`src/rtl/rca_seq_pkg.sv`:
```
// Shared definitions for the nibble-serial ripple-carry sequencer.
// Holds the FSM state encoding and the adder slice width.
package rca_seq_pkg;

  // Width of the shared ripple adder slice
  localparam int NIBBLE_W = 4;

  // Sequencer states
  typedef enum logic [1:0] {
    ST_IDLE = 2'd0,
    ST_RUN  = 2'd1,
    ST_DONE = 2'd2
  } state_t;

endpackage

```
`src/rtl/rca_serial_seq_rca.sv`:
```
// rca: 4-bit ripple-carry adder, the single datapath slice reused every
// cycle by rca_serial_seq. Pure combinational full-adder chain.
module rca
  import rca_seq_pkg::*;
(
  input  logic [NIBBLE_W-1:0] a,
  input  logic [NIBBLE_W-1:0] b,
  input  logic                cin,
  output logic [NIBBLE_W-1:0] sum,
  output logic                cout
);

  // c[i] is the carry into bit i; c[NIBBLE_W] leaves the slice
  logic [NIBBLE_W:0] c;

  assign c[0] = cin;

  for (genvar i = 0; i < NIBBLE_W; i++) begin : g_fa
    assign sum[i]  = a[i] ^ b[i] ^ c[i];
    assign c[i+1]  = (a[i] & b[i]) | (c[i] & (a[i] ^ b[i]));
  end

  assign cout = c[NIBBLE_W];

endmodule

```
`src/rtl/rca_serial_seq.sv`:
```
// rca_serial_seq: adds two W-bit operands (W = 4*NIBBLES) through one
// shared 4-bit ripple adder, one nibble per cycle, LSB nibble first.
// The inter-nibble carry lives in carry_q.
//
// Handshakes: a transfer happens on a rising clock edge where valid and
// ready are both high. req_ready is high only in IDLE, rsp_valid only in
// DONE; there is never a request accept in the cycle of a response
// handshake.
//
// Optional build macro RCA_SERIAL_SEQ_SUB_EN adds req_sub (subtract:
// invert B, force nibble-0 carry-in to 1) and rsp_ovf (signed overflow
// of the top nibble).
module rca_serial_seq
  import rca_seq_pkg::*;
#(
  parameter int  NIBBLES = 4,
  localparam int W       = NIBBLE_W * NIBBLES
) (
  input  logic         clock,
  input  logic         resetn,
  input  logic         req_valid,
  output logic         req_ready,
  input  logic [W-1:0] req_a,
  input  logic [W-1:0] req_b,
  input  logic         req_cin,
`ifdef RCA_SERIAL_SEQ_SUB_EN
  input  logic         req_sub,
`endif
  output logic         rsp_valid,
  input  logic         rsp_ready,
  output logic [W-1:0] rsp_sum,
  output logic         rsp_cout,
`ifdef RCA_SERIAL_SEQ_SUB_EN
  output logic         rsp_ovf,
`endif
  output logic         busy,
  output logic [1:0]   dbg_state
);

  localparam int                IDX_W    = (NIBBLES > 1) ? $clog2(NIBBLES) : 1;
  localparam logic [IDX_W-1:0]  LAST_IDX = IDX_W'(NIBBLES - 1);

  state_t               state_q;
  state_t               state_d;
  logic [W-1:0]         a_q;
  logic [W-1:0]         b_q;
  logic [W-1:0]         sum_q;
  logic                 carry_q;
  logic                 cout_q;
  logic [IDX_W-1:0]     idx_q;

  logic                 accept;
  logic                 in_run;
  logic                 last_nib;
  logic [NIBBLE_W-1:0]  a_nib;
  logic [NIBBLE_W-1:0]  b_nib;
  logic [NIBBLE_W-1:0]  add_sum;
  logic                 add_cout;

`ifdef RCA_SERIAL_SEQ_SUB_EN
  logic                 sub_q;
  logic                 ovf_q;
  logic                 ovf_nib;
`endif

  assign accept   = (state_q == ST_IDLE) && req_valid;
  assign in_run   = (state_q == ST_RUN);
  assign last_nib = in_run && (idx_q == LAST_IDX);

  // Current nibble of each operand; B is inverted for subtraction
  assign a_nib = a_q[idx_q*NIBBLE_W +: NIBBLE_W];
`ifdef RCA_SERIAL_SEQ_SUB_EN
  assign b_nib = b_q[idx_q*NIBBLE_W +: NIBBLE_W] ^ {NIBBLE_W{sub_q}};
`else
  assign b_nib = b_q[idx_q*NIBBLE_W +: NIBBLE_W];
`endif

  rca u_rca (
    .a    (a_nib),
    .b    (b_nib),
    .cin  (carry_q),
    .sum  (add_sum),
    .cout (add_cout)
  );

`ifdef RCA_SERIAL_SEQ_SUB_EN
  // Carry into the slice MSB is recovered from its sum bit, so the adder
  // slice keeps a plain interface; overflow = c_in(msb) ^ c_out(msb)
  assign ovf_nib = (a_nib[NIBBLE_W-1] ^ b_nib[NIBBLE_W-1] ^ add_sum[NIBBLE_W-1])
                   ^ add_cout;
`endif

  // State register
  always_ff @(posedge clock or negedge resetn) begin
    if (!resetn) begin
      state_q <= ST_IDLE;
    end else begin
      state_q <= state_d;
    end
  end

  // Next-state logic: IDLE -> RUN on accept, RUN -> DONE after last
  // nibble, DONE -> IDLE on response handshake
  always_comb begin
    state_d = state_q;
    unique case (state_q)
      ST_IDLE: if (req_valid)           state_d = ST_RUN;
      ST_RUN:  if (idx_q == LAST_IDX)   state_d = ST_DONE;
      ST_DONE: if (rsp_ready)           state_d = ST_IDLE;
      default:                          state_d = ST_IDLE;
    endcase
  end

  // Operand capture, nibble index, carry and result registers. The
  // nibble-0 carry-in is preloaded into carry_q at accept so every RUN
  // cycle uses the same adder input path.
  always_ff @(posedge clock or negedge resetn) begin
    if (!resetn) begin
      a_q     <= '0;
      b_q     <= '0;
      sum_q   <= '0;
      carry_q <= 1'b0;
      cout_q  <= 1'b0;
      idx_q   <= '0;
`ifdef RCA_SERIAL_SEQ_SUB_EN
      sub_q   <= 1'b0;
      ovf_q   <= 1'b0;
`endif
    end else if (accept) begin
      a_q     <= req_a;
      b_q     <= req_b;
      idx_q   <= '0;
`ifdef RCA_SERIAL_SEQ_SUB_EN
      sub_q   <= req_sub;
      carry_q <= req_sub ? 1'b1 : req_cin;
`else
      carry_q <= req_cin;
`endif
    end else if (in_run) begin
      sum_q[idx_q*NIBBLE_W +: NIBBLE_W] <= add_sum;
      carry_q <= add_cout;
      if (last_nib) begin
        cout_q <= add_cout;
`ifdef RCA_SERIAL_SEQ_SUB_EN
        ovf_q  <= ovf_nib;
`endif
      end else begin
        idx_q  <= idx_q + IDX_W'(1);
      end
    end
  end

  assign req_ready = (state_q == ST_IDLE);
  assign rsp_valid = (state_q == ST_DONE);
  assign busy      = (state_q != ST_IDLE);
  assign rsp_sum   = sum_q;
  assign rsp_cout  = cout_q;
  assign dbg_state = state_q;
`ifdef RCA_SERIAL_SEQ_SUB_EN
  assign rsp_ovf   = ovf_q;
`endif

endmodule
```
`config.mk`:
```
export PLATFORM = ihp-sg13g2
export DESIGN_NAME = rca_serial_seq
export DESIGN_NICKNAME = d
export VERILOG_FILES = /design/src/rtl/rca_seq_pkg.sv /design/src/rtl/rca_serial_seq_rca.sv /design/src/rtl/rca_serial_seq.sv
export SDC_FILE = /design/constraint.sdc
export NUM_CORES = 1
export LEC_CHECK = 0
export ABC_CLOCK_PERIOD_IN_PS = 3800
export BUFFER_PORTS_ARGS = -buffer_cell sg13g2_buf_2
export CORE_MARGIN = 24
export CORE_UTILIZATION = 50
export CTS_BUF_LIST = sg13g2_buf_4 sg13g2_buf_8
export DETAILED_ROUTE_END_ITERATION = 8
export PLACE_DENSITY = 0.75
export SYNTH_ARGS = -nofsm -noshare
export SYNTH_HDL_FRONTEND = slang
export SYNTH_SLANG_ARGS = --single-unit
```
`constraint.sdc`:
```
create_clock -name clock -period 3.8 [get_ports clock]
set_input_delay 0.76 -clock clock [delete_from_list [all_inputs] [get_ports clock]]
set_output_delay 0.76 -clock clock [all_outputs]
set_load 0.02 [all_outputs]
```
==> results of run 1 <==
==> tightest hold or removal path: cells and delay by family (launching register included) <==
kind / cells / cell delay, ns
AO/OA/AOI/OAI: 1 / 0.05
buffers and inverters: 1 / 0.03
flip-flops: 1 / 0.18
==> placed cells by master, fill, tap and decap left out <==
cell type / instances
a21o_1: 2
a21oi_1: 3
a221oi_1: 3
a22oi_1: 4
and2_1: 1
and3_1: 1
and4_1: 1
buf_1: 17
buf_2: 58
buf_4: 9
dfrbpq_1: 54
inv_1: 12
mux2_1: 44
mux4_1: 8
nand2_1: 9
nand2b_1: 5
nand3_1: 12
nand4_1: 2
nor2_1: 7
nor2b_1: 2
nor3_1: 3
o21ai_1: 7
or2_1: 3
or2_2: 2
or4_1: 2
xnor2_1: 6
xor2_1: 2
==> kinds of logic after synthesis <==
kind of cell	count (synthesis)	share of synthesized area [%]
compound gates	19	4.325
mux	52	23.49
simple gates	50	9.622
xor+xnor	8	2.473
buf+inv	18	3.748
flops	54	56.34
==> layout make-up <==
type	instances	share of cell area (%)
Sequential cell	54	49.31
Multi-Input combinational cell	129	34.93
Timing Repair Buffer	75	12.11
Clock buffer	9	2.435
Inverter	10	1.015
Clock inverter	2	0.2029
==> worst paths after layout <==
kind                           from     endpoint  slack, ns  depth (start not counted)
max                        idx_q[0]  rsp_sum[15]       1.98                          6
min reg2reg                rsp_cout     rsp_cout       0.30                          2
min in group asynchronous    resetn       a_q[2]       0.76                          1
max in group asynchronous    resetn     rsp_cout       2.28                          4
min                        rsp_cout     rsp_cout       0.30                          2
max reg2reg                idx_q[0]  rsp_sum[15]       1.98                          6
==> flip-flops by register name, summed over array words and instances, names as in the netlist <==
name	count
rsp_sum	16
carry_q	1
dbg_state	2
rsp_cout	1
b_q	16
a_q	16
idx_q	2
==> through the flow <==
step	cells	cell area (um^2)
after global placement	268	5224
after detailed placement	268	5224
after floorplan	201	4696
final	279	5365
after CTS	279	5365
after global routing	279	5365
==> routing by layer <==
layer	up-vias	GRT usage [%]	routed length, um
Metal3	17	9.822	3978
Metal4	0	0.02145	67
Metal5	-	0	0
Metal2	778	11.86	3963
Metal1	934	-	-
==> reports/qor_table.md, run 1 <==
| Stage | Metric | This run |
|:---|:---|:---|
| outcome | Run status | complete, no violations |
| die | Total core area | 0.008753 mm^2 |
| sta | Final setup margin | 1.982 ns |
| yosys | Sequential area share after synthesis | 56.34% |
| critical path | Cell with the biggest individual delay on the critical path | mux4_1 |
| drt | Antenna Nets Post-Route | 0 |
| cells and area | FF+latch area | 0.002645 mm^2 |
| yosys | Distinct cells, synth | 29 |
| die | Tap cell instance count | 0 |
| yosys | Commonest cells in the netlist | dfrbpq_1 (54), mux2_1 (44), nand3_1 (12), inv_1 (10), nand2_1 (9) |
| die | Initial cell density of the core | 53.65% |
| cts | Post-CTS clock slew at the launch and capture registers of the worst setup and hold paths | 0.04 ns |
| sta | Share of the clock period used by the worst path | 47.83% |
| cts | Htree depth | 3 |
| cells and area | Multi-input gate area in the final layout | 0.001874 mm^2 |
| placement | Dpl hpwl | 6491 um |
| cts | Worst-Skew Late Latency | 0.24 ns |
| cells and area | Area growth from synthesis to layout | 14.26% |
| yosys | Biggest area consumer among synthesized cells | dfrbpq_1 |
| die | Ports placed on the boundary | 59 |
| sta | Clock Skew | 0.006149 ns |
| cts | Master cell of the clock root buffer | buf_4 |
| critical path | Largest stage delay on the critical path | 0.34 ns |
| drt | Routed wire per std cell | 28.71 um |
| sta | Final hold violation count | 0 |
| drt | Final routed DRC violation total | 0 |
| yosys | Total of warnings raised by yosys | 1 |
| cells and area | Antenna Diode Count | 0 |
| cts | Post-CTS Resized | 0 |
| sta | Total count of max-transition violations in the final report | 0 |
| sta | Max-slew headroom at the worst pin | 78.43% |
| cells and area | Fill cell instance count of the final layout | 454 |
| global route | Via count of the first global-routing pass | 1941 |
| cts | Post-CTS setup repair buffer count | 0 |
| drt | Number of iterations in the first detailed-routing pass | 4 |
| die | Area enclosed by the die boundary | 0.02100 mm^2 |
| sta | Achievable Freq | 550.2 MHz |
| sta | Unrepaired setup endpoints after global routing | false |
| yosys | Average cell area after synthesis | 23.36 um^2 |
| yosys | Area share of the largest cell type after synthesis | 56.34% |
| critical path | Largest delay share family, worst path | compound AO/OA/AOI/OAI gates |
| critical path | Critical path cell sequence | buf_1, mux4_1, o21ai_1, a221oi_1, or4_1, nand3_1 |
| placement | Port-buffer cells | 58 |
| die | Die extent in y | 144.9 um |
| cts | Clk sinks | 54 |
| yosys | Top area cells in the synthesized netlist | dfrbpq_1 (56%), mux2_1 (17%), mux4_1 (6.5%), nand3_1 (2.3%), xnor2_1 (1.9%) |
| cts | Number of buffers added by the clock tree synthesis step | 9 |
| critical path | CP startpoint kind | register |
| sta | Setup TNS after final layout | 0 ns |
| placement | Pre-CTS setup slack | 1.989 ns |
| critical path | Worst Path Arrival | 1.93 ns |
| yosys | Synthesized area | 0.004696 mm^2 |
| yosys | Ys flop type | dfrbpq_1 |
| drt | Vias after detailed routing | 1729 |
| critical path | WP buf/inv | 1 |
| sta | Setup Viol. Count Final | 0 |
| die | Die W | 144.9 um |
| sta | Number of max-fanout violations in the final report | 0 |
| critical path | Required time at the worst-slack endpoint | 3.91 ns |
| cts | Hold-fix buffer count after cts | 0 |
| cts | Clock tree from TritonCTS | done |
| yosys | #FFs+latches synth | 54 |
| sta | Hold_ws | 0.2993 ns |
| yosys | Net count of the mapped netlist | 238 |
| critical path | Crit-path max FO | 8 |
| critical path | Kind of end point of the critical path | register |
| critical path | Path type of the worst setup path | reg -> reg |
| cells and area | Number of nets at the end of the flow | 316 |
| drt | Number of DRC violations after detailed-routing iteration 0 | 80 |
| run | Max-Cap Viols | 0 |
| global route | Wire length of the first global-routing pass | 12540 um |
| placement | Global placement routability congestion | 0.5033 |
| die | Std-Cell Rows | 24 |
| cts | Maximum buffer depth of the clock tree | 2 |
| cells and area | Post-layout util | 61.30% |
| global route | GRT Util Overall | 5.382% |
| sta | Worst-margin pin slew | 0.5409 ns |
| yosys | Most instantiated library cell after synthesis | dfrbpq_1 |
| yosys | Gate count after technology mapping | 201 |
| global route | Pin count of the biggest net entering global routing | 9 |
| hold path | Worst Hold Class | reg -> reg |
| cells and area | Fraction of layout cells with a size suffix above 1 | 24.73% |
| drt | Wire length reported by the detailed router | 8009 um |
| sta | Final critical-path required period | 1.818 ns |
| drt | Via/cell ratio | 6.197 |
| global route | Congestion Overflow GR | 0 |
| global route | Antenna violations before repair | 0 |
Power of run 1 is left out: the tool's default activity adds up to more than one toggle a clock period on the data nets, which glitch-free logic cannot reach.
==> inputs of run 2 (changes only) <==
- ABC_CLOCK_PERIOD_IN_PS: 3800 -> 1800
- clock period: 3.8 -> 1.8 ns (I/O delays scaled with it)
==> reports/qor_table.md, run 2 (synthesis results as in run 1) <==
| Stage | Metric | This run | Delta |
|:---|:---|:---|:---|
| placement | Dpl hpwl | 6568 um | was 6491 um |
| global route | Via count of the first global-routing pass | 1960 | was 1941 |
| placement | Global placement routability congestion | 0.5043 | was 0.5033 |
| critical path | CP startpoint kind | register | unchanged |
| sta | Hold_ws | 0.3105 ns | was 0.2993 ns |
| critical path | Path type of the worst setup path | reg -> reg | unchanged |
| cts | Post-CTS clock slew at the launch and capture registers of the worst setup and hold paths | 0.05 ns | was 0.04 ns |
| critical path | Launching instance or port of the critical path | idx_q[0] | unchanged |
| drt | Via/cell ratio | 6.196 | was 6.197 |
| global route | Congestion Overflow GR | 0 | unchanged |
| die | Initial cell density of the core | 53.65% | unchanged |
| drt | Wire length reported by the detailed router | 8168 um | was 8009 um |
| critical path | Critical path cell sequence | mux4_1, o21ai_1, a221oi_1, buf_1, or4_1, nand3_1 | was buf_1, mux4_1, o21ai_1, a221oi_1, or4_1, nand3_1 |
| sta | Setup Viol. Count Final | 0 | unchanged |
| critical path | RR Startpoint | idx_q[0] | unchanged |
| critical path | Required time at the worst-slack endpoint | 1.92 ns | was 3.91 ns |
| sta | Worst-margin pin slew | 0.3142 ns | was 0.5409 ns |
| sta | Unrepaired setup endpoints after global routing | false | unchanged |
| sta | Number of max-fanout violations in the final report | 0 | unchanged |
| sta | Achievable Freq | 602.3 MHz | was 550.2 MHz |
| cts | Clk sinks | 54 | unchanged |
| outcome | Run status | complete, no violations | unchanged |
| die | Die W | 144.9 um | unchanged |
| die | Std-Cell Rows | 24 | unchanged |
| drt | Vias after detailed routing | 1766 | was 1729 |
| critical path | Number of cells on the worst reg-to-reg path | 6 | unchanged |
| sta | Final setup margin | 0.1396 ns | was 1.982 ns |
| cts | Master cell of the clock root buffer | buf_4 | unchanged |
| cells and area | Number of nets at the end of the flow | 322 | was 316 |
| cells and area | Most common library cell in the layout ignoring fill and taps | buf_2 | unchanged |
| sta | Final critical-path required period | 1.660 ns | was 1.818 ns |
| die | Die extent in y | 144.9 um | unchanged |
| drt | Final routed DRC violation total | 0 | unchanged |
| cts | Maximum buffer depth of the clock tree | 2 | unchanged |
| cts | Number of buffers added by the clock tree synthesis step | 9 | unchanged |
| critical path | Largest stage delay on the critical path | 0.35 ns | was 0.34 ns |
| global route | Antenna violations before repair | 0 | unchanged |
| critical path | Cell with the biggest individual delay on the critical path | mux4_1 | unchanged |
| cts | Clock tree from TritonCTS | done | unchanged |
| cells and area | Fill cell instance count of the final layout | 451 | was 454 |
| placement | Placed insts | 274 | was 268 |
| cells and area | Post-route insts no fill | 285 | was 279 |
| hold path | Worst Hold Class | reg -> reg | unchanged |
| cells and area | Area growth from synthesis to layout | 15.49% | was 14.26% |
| sta | Total count of max-transition violations in the final report | 0 | unchanged |
| sta | Setup TNS after final layout | 0 ns | unchanged |
| global route | GRT Util Overall | 5.475% | was 5.382% |
| placement | Pre-CTS setup slack | 0.1871 ns | was 1.989 ns |
| die | Ports placed on the boundary | 59 | unchanged |
| die | Tap cell instance count | 0 | unchanged |
| sta | Share of the clock period used by the worst path | 92.24% | was 47.83% |
| cells and area | Leading cell types in the layout, fill and taps excluded | buf_2 (62), dfrbpq_1 (54), mux2_1 (44), buf_1 (18) | was buf_2 (58), dfrbpq_1 (54), mux2_1 (44), buf_1 (17) |
| critical path | Crit-path max FO | 8 | unchanged |
| cts | Worst-Skew Late Latency | 0.24 ns | about the same |
| sta | Final hold violation count | 0 | unchanged |
| drt | Antenna Nets Post-Route | 0 | unchanged |
| cells and area | FF+latch area | 0.002645 mm^2 | unchanged |
| cts | Hold-fix buffer count after cts | 0 | unchanged |
| drt | Number of iterations in the first detailed-routing pass | 4 | unchanged |
| sta | Clock Skew | 0.005598 ns | was 0.006149 ns |
| die | Total core area | 0.008753 mm^2 | unchanged |
| critical path | Critical path endpoint | rsp_sum[15] | unchanged |
| run | Max-Cap Viols | 0 | unchanged |
| drt | Number of DRC violations after detailed-routing iteration 0 | 75 | was 80 |
| cts | Post-CTS setup repair buffer count | 0 | unchanged |
| cts | Htree depth | 3 | unchanged |
| global route | Wire length of the first global-routing pass | 12790 um | was 12540 um |
| placement | Port-buffer cells | 58 | unchanged |
| critical path | Flop2flop setup slack | 0.14 ns | was 1.98 ns |
| critical path | Kind of end point of the critical path | register | unchanged |
| critical path | R2r endpoint | rsp_sum[15] | unchanged |
| cells and area | Fraction of layout cells with a size suffix above 1 | 25.96% | was 24.73% |
| die | Area enclosed by the die boundary | 0.02100 mm^2 | unchanged |
| sta | Max-slew headroom at the worst pin | 87.47% | was 78.43% |
| critical path | Worst Path Arrival | 1.78 ns | was 1.93 ns |
| cells and area | Multi-input gate area in the final layout | 0.001874 mm^2 | unchanged |
| cts | Post-CTS Resized | 0 | unchanged |
| drt | Routed wire per std cell | 28.66 um | was 28.71 um |
| global route | Pin count of the biggest net entering global routing | 9 | unchanged |
| cells and area | Antenna Diode Count | 0 | unchanged |
[run 2: worst max-delay path: cells and delay by family, from the launching register on]
kind	cells	cell delay, ns
AND/OR/NAND/NOR	2	0.26
multiplexers	1	0.35
flip-flops	1	0.34
buffers and inverters	1	0.17
AO/OA/AOI/OAI	2	0.42
[run 2: stage by stage]
stage	instance area, um^2	utilization (%)
6_report	5423	61.96
3_3_place_gp	5282	60.34
2_1_floorplan	4696	-
3_5_place_dp	5282	60.34
5_1_grt	5423	61.96
4_1_cts	5423	61.96
[run 2: how the worst min path moves through the flow]
stage	cells past startpoint	start	to
final	2	rsp_cout	rsp_cout
after global routing	2	req_b[9]	b_q[9]
after CTS	3	rsp_ready	dbg_state[1]
after detailed placement	2	rsp_cout	rsp_cout
after global placement	2	rsp_cout	rsp_cout
after floorplan	1	a_q[4]	a_q[4]
[run 2: cell type report]
type	instances	area share, %
Clock buffer	9	2.409
Sequential cell	54	48.78
Timing Repair Buffer	81	13.05
Multi-Input combinational cell	129	34.56
Inverter	10	1.004
Clock inverter	2	0.2007
[run 2: per-layer routing]
metal,vias up,part of all wire [%],wire (um),global-route usage [%]
Metal1,946,-,-,-
Metal2,793,50,4084,13.02
Metal3,27,48,3957,9.278
Metal4,0,1.6,127,0
Metal5,-,0,0,0
Power of run 2 is left out for the same reason.
==> inputs of run 3 (changes only) <==
--- a/config.mk
+++ b/config.mk
@@ -9,2 +9,3 @@
 export BUFFER_PORTS_ARGS = -buffer_cell sg13g2_buf_2
+export CAP_MARGIN = 20
 export CORE_MARGIN = 24
==> constraint.sdc (replaced) <==
create_clock -name clock -period 1.8 [get_ports clock]
set_input_delay 0.09 -clock clock [delete_from_list [all_inputs] [get_ports clock]]
set_output_delay 0.09 -clock clock [all_outputs]
set_load 0.02 [all_outputs]
==> reports/qor_table.md, run 3 (synthesis results as in run 1) <==
| Stage | Metric | This run | Delta |
|:---|:---|:---|:---|
| sta | Achievable Freq | 614.5 MHz | was 602.3 MHz |
| drt | Final routed DRC violation total | 0 | unchanged |
| sta | Number of max-fanout violations in the final report | 0 | unchanged |
| cts | Maximum buffer depth of the clock tree | 2 | unchanged |
| cells and area | Antenna Diode Count | 0 | unchanged |
| drt | Routed wire per std cell | 28.67 um | was 28.66 um |
| outcome | Run status | complete, no violations | unchanged |
| sta | Total count of max-transition violations in the final report | 0 | unchanged |
| sta | Share of the clock period used by the worst path | 90.41% | was 92.24% |
| critical path | Crit-path max FO | 7 | was 8 |
| cts | Clk sinks | 54 | unchanged |
| global route | GRT Util Overall | 5.504% | was 5.475% |
| drt | Vias after detailed routing | 1736 | was 1766 |
| drt | Number of iterations in the first detailed-routing pass | 4 | unchanged |
| sta | Max-slew headroom at the worst pin | 87.41% | was 87.47% |
| critical path | Path type of the worst setup path | reg -> reg | unchanged |
| global route | Pin count of the biggest net entering global routing | 9 | unchanged |
| cts | Post-CTS clock slew at the launch and capture registers of the worst setup and hold paths | 0.05 ns | about the same |
| cts | Worst-Skew Late Latency | 0.24 ns | about the same |
| critical path | Worst Path Arrival | 1.75 ns | was 1.78 ns |
| cells and area | Most common library cell in the layout ignoring fill and taps | buf_2 | unchanged |
| global route | Congestion Overflow GR | 0 | unchanged |
| global route | Wire length of the first global-routing pass | 12690 um | was 12790 um |
| placement | Global placement routability congestion | 0.5059 | was 0.5043 |
| die | Ports placed on the boundary | 59 | unchanged |
| drt | Wire length reported by the detailed router | 8200 um | was 8168 um |
| critical path | WP buf/inv | 1 | unchanged |
| critical path | Kind of end point of the critical path | register | unchanged |
| placement | Port-buffer cells | 58 | unchanged |
| cells and area | Leading cell types in the layout, fill and taps excluded | buf_2 (59), dfrbpq_1 (54), mux2_1 (44), buf_1 (20) | was buf_2 (62), dfrbpq_1 (54), mux2_1 (44), buf_1 (18) |
| drt | Via/cell ratio | 6.070 | was 6.196 |
| die | Initial cell density of the core | 53.65% | unchanged |
| die | Die W | 144.9 um | unchanged |
| cts | Post-CTS setup repair buffer count | 0 | unchanged |
| cts | Number of buffers added by the clock tree synthesis step | 9 | unchanged |
| sta | Setup TNS after final layout | 0 ns | unchanged |
| critical path | Largest delay share family, worst path | flip-flops | was compound AO/OA/AOI/OAI gates |
| placement | Dpl hpwl | 6599 um | was 6568 um |
| cts | Post-CTS Resized | 0 | unchanged |
| cts | Hold-fix buffer count after cts | 0 | unchanged |
| global route | Antenna violations before repair | 0 | unchanged |
| drt | Antenna Nets Post-Route | 0 | unchanged |
| sta | Clock Skew | 0.005107 ns | was 0.005598 ns |
| hold path | Worst Hold Class | in -> reg | was reg -> reg |
| cells and area | Number of nets at the end of the flow | 323 | was 322 |
| drt | Number of DRC violations after detailed-routing iteration 0 | 116 | was 75 |
| critical path | Largest stage delay on the critical path | 0.35 ns | about the same |
| sta | Setup Viol. Count Final | 0 | unchanged |
| critical path | Critical path cell sequence | buf_1, mux4_1, xor2_1, nand2_1, a221oi_1, or4_1 | was mux4_1, o21ai_1, a221oi_1, buf_1, or4_1, nand3_1 |
| sta | Final hold violation count | 0 | unchanged |
| die | Tap cell instance count | 0 | unchanged |
| run | Max-Cap Viols | 0 | unchanged |
| cts | Clock tree from TritonCTS | done | unchanged |
| cts | Master cell of the clock root buffer | buf_4 | unchanged |
| critical path | CP startpoint kind | register | unchanged |
| sta | Worst-margin pin slew | 0.3156 ns | was 0.3142 ns |
| global route | Via count of the first global-routing pass | 1910 | was 1960 |
| critical path | Cell with the biggest individual delay on the critical path | dfrbpq_1 | was mux4_1 |
| cells and area | Area growth from synthesis to layout | 15.84% | was 15.49% |
| cells and area | Fraction of layout cells with a size suffix above 1 | 25.52% | was 25.96% |
| cts | Htree depth | 3 | unchanged |
| die | Total core area | 0.008753 mm^2 | unchanged |
| critical path | Required time at the worst-slack endpoint | 1.92 ns | about the same |
| die | Area enclosed by the die boundary | 0.02100 mm^2 | unchanged |
| die | Std-Cell Rows | 24 | unchanged |
| sta | Final critical-path required period | 1.627 ns | was 1.660 ns |
| die | Die extent in y | 144.9 um | unchanged |
| sta | Unrepaired setup endpoints after global routing | false | unchanged |
-- run 3: metrics by stage --
| stage | worst slack (ns) | cells | utilization, % | instance area [um^2] | hold WS (ns) |
|---|---|---|---|---|---|
| after detailed placement | 0.1987 | 275 | 60.53 | 5298 | 0.2836 |
| after floorplan | 0.4807 | 201 | - | 4696 | 0.1870 |
| final | 0.1726 | 286 | 62.15 | 5440 | 0.04196 |
| after global placement | 0.2655 | 275 | 60.53 | 5298 | 0.2815 |
| after global routing | 0.02791 | 286 | 62.15 | 5440 | 0.009934 |
| after CTS | 0.1800 | 286 | 62.15 | 5440 | 0.02759 |
-- run 3: layer usage --
metal	vias to the layer above	GRT usage (%)	wire [um]
Metal4	0	0	71
Metal2	767	13.23	4247
Metal3	19	9.212	3880
Metal1	950	-	-
Metal5	-	0	0
-- run 3: cell type report --
type	instances	area (um^2)
inverter	10	54.43
multi-input combinational	129	1874
clock buffer	9	130.6
timing repair buffer	82	723.9
fill	440	3313
clock inverter	2	10.89
sequential	54	2645
-- run 3: path summary, 6_finish.rpt --
path	cells past startpoint	start	endpoint	slack (ns)
hold / removal	2	req_b[3]	b_q[3]	0.04
setup reg to reg	6	idx_q[0]	rsp_sum[11]	0.17
min in group asynchronous	1	resetn	rsp_sum[9]	0.07
setup / recovery	6	idx_q[0]	rsp_sum[11]	0.17
hold reg to reg	2	rsp_cout	rsp_cout	0.30
max in group asynchronous	3	resetn	dbg_state[0]	1.20
Power of run 3 is left out for the same reason.
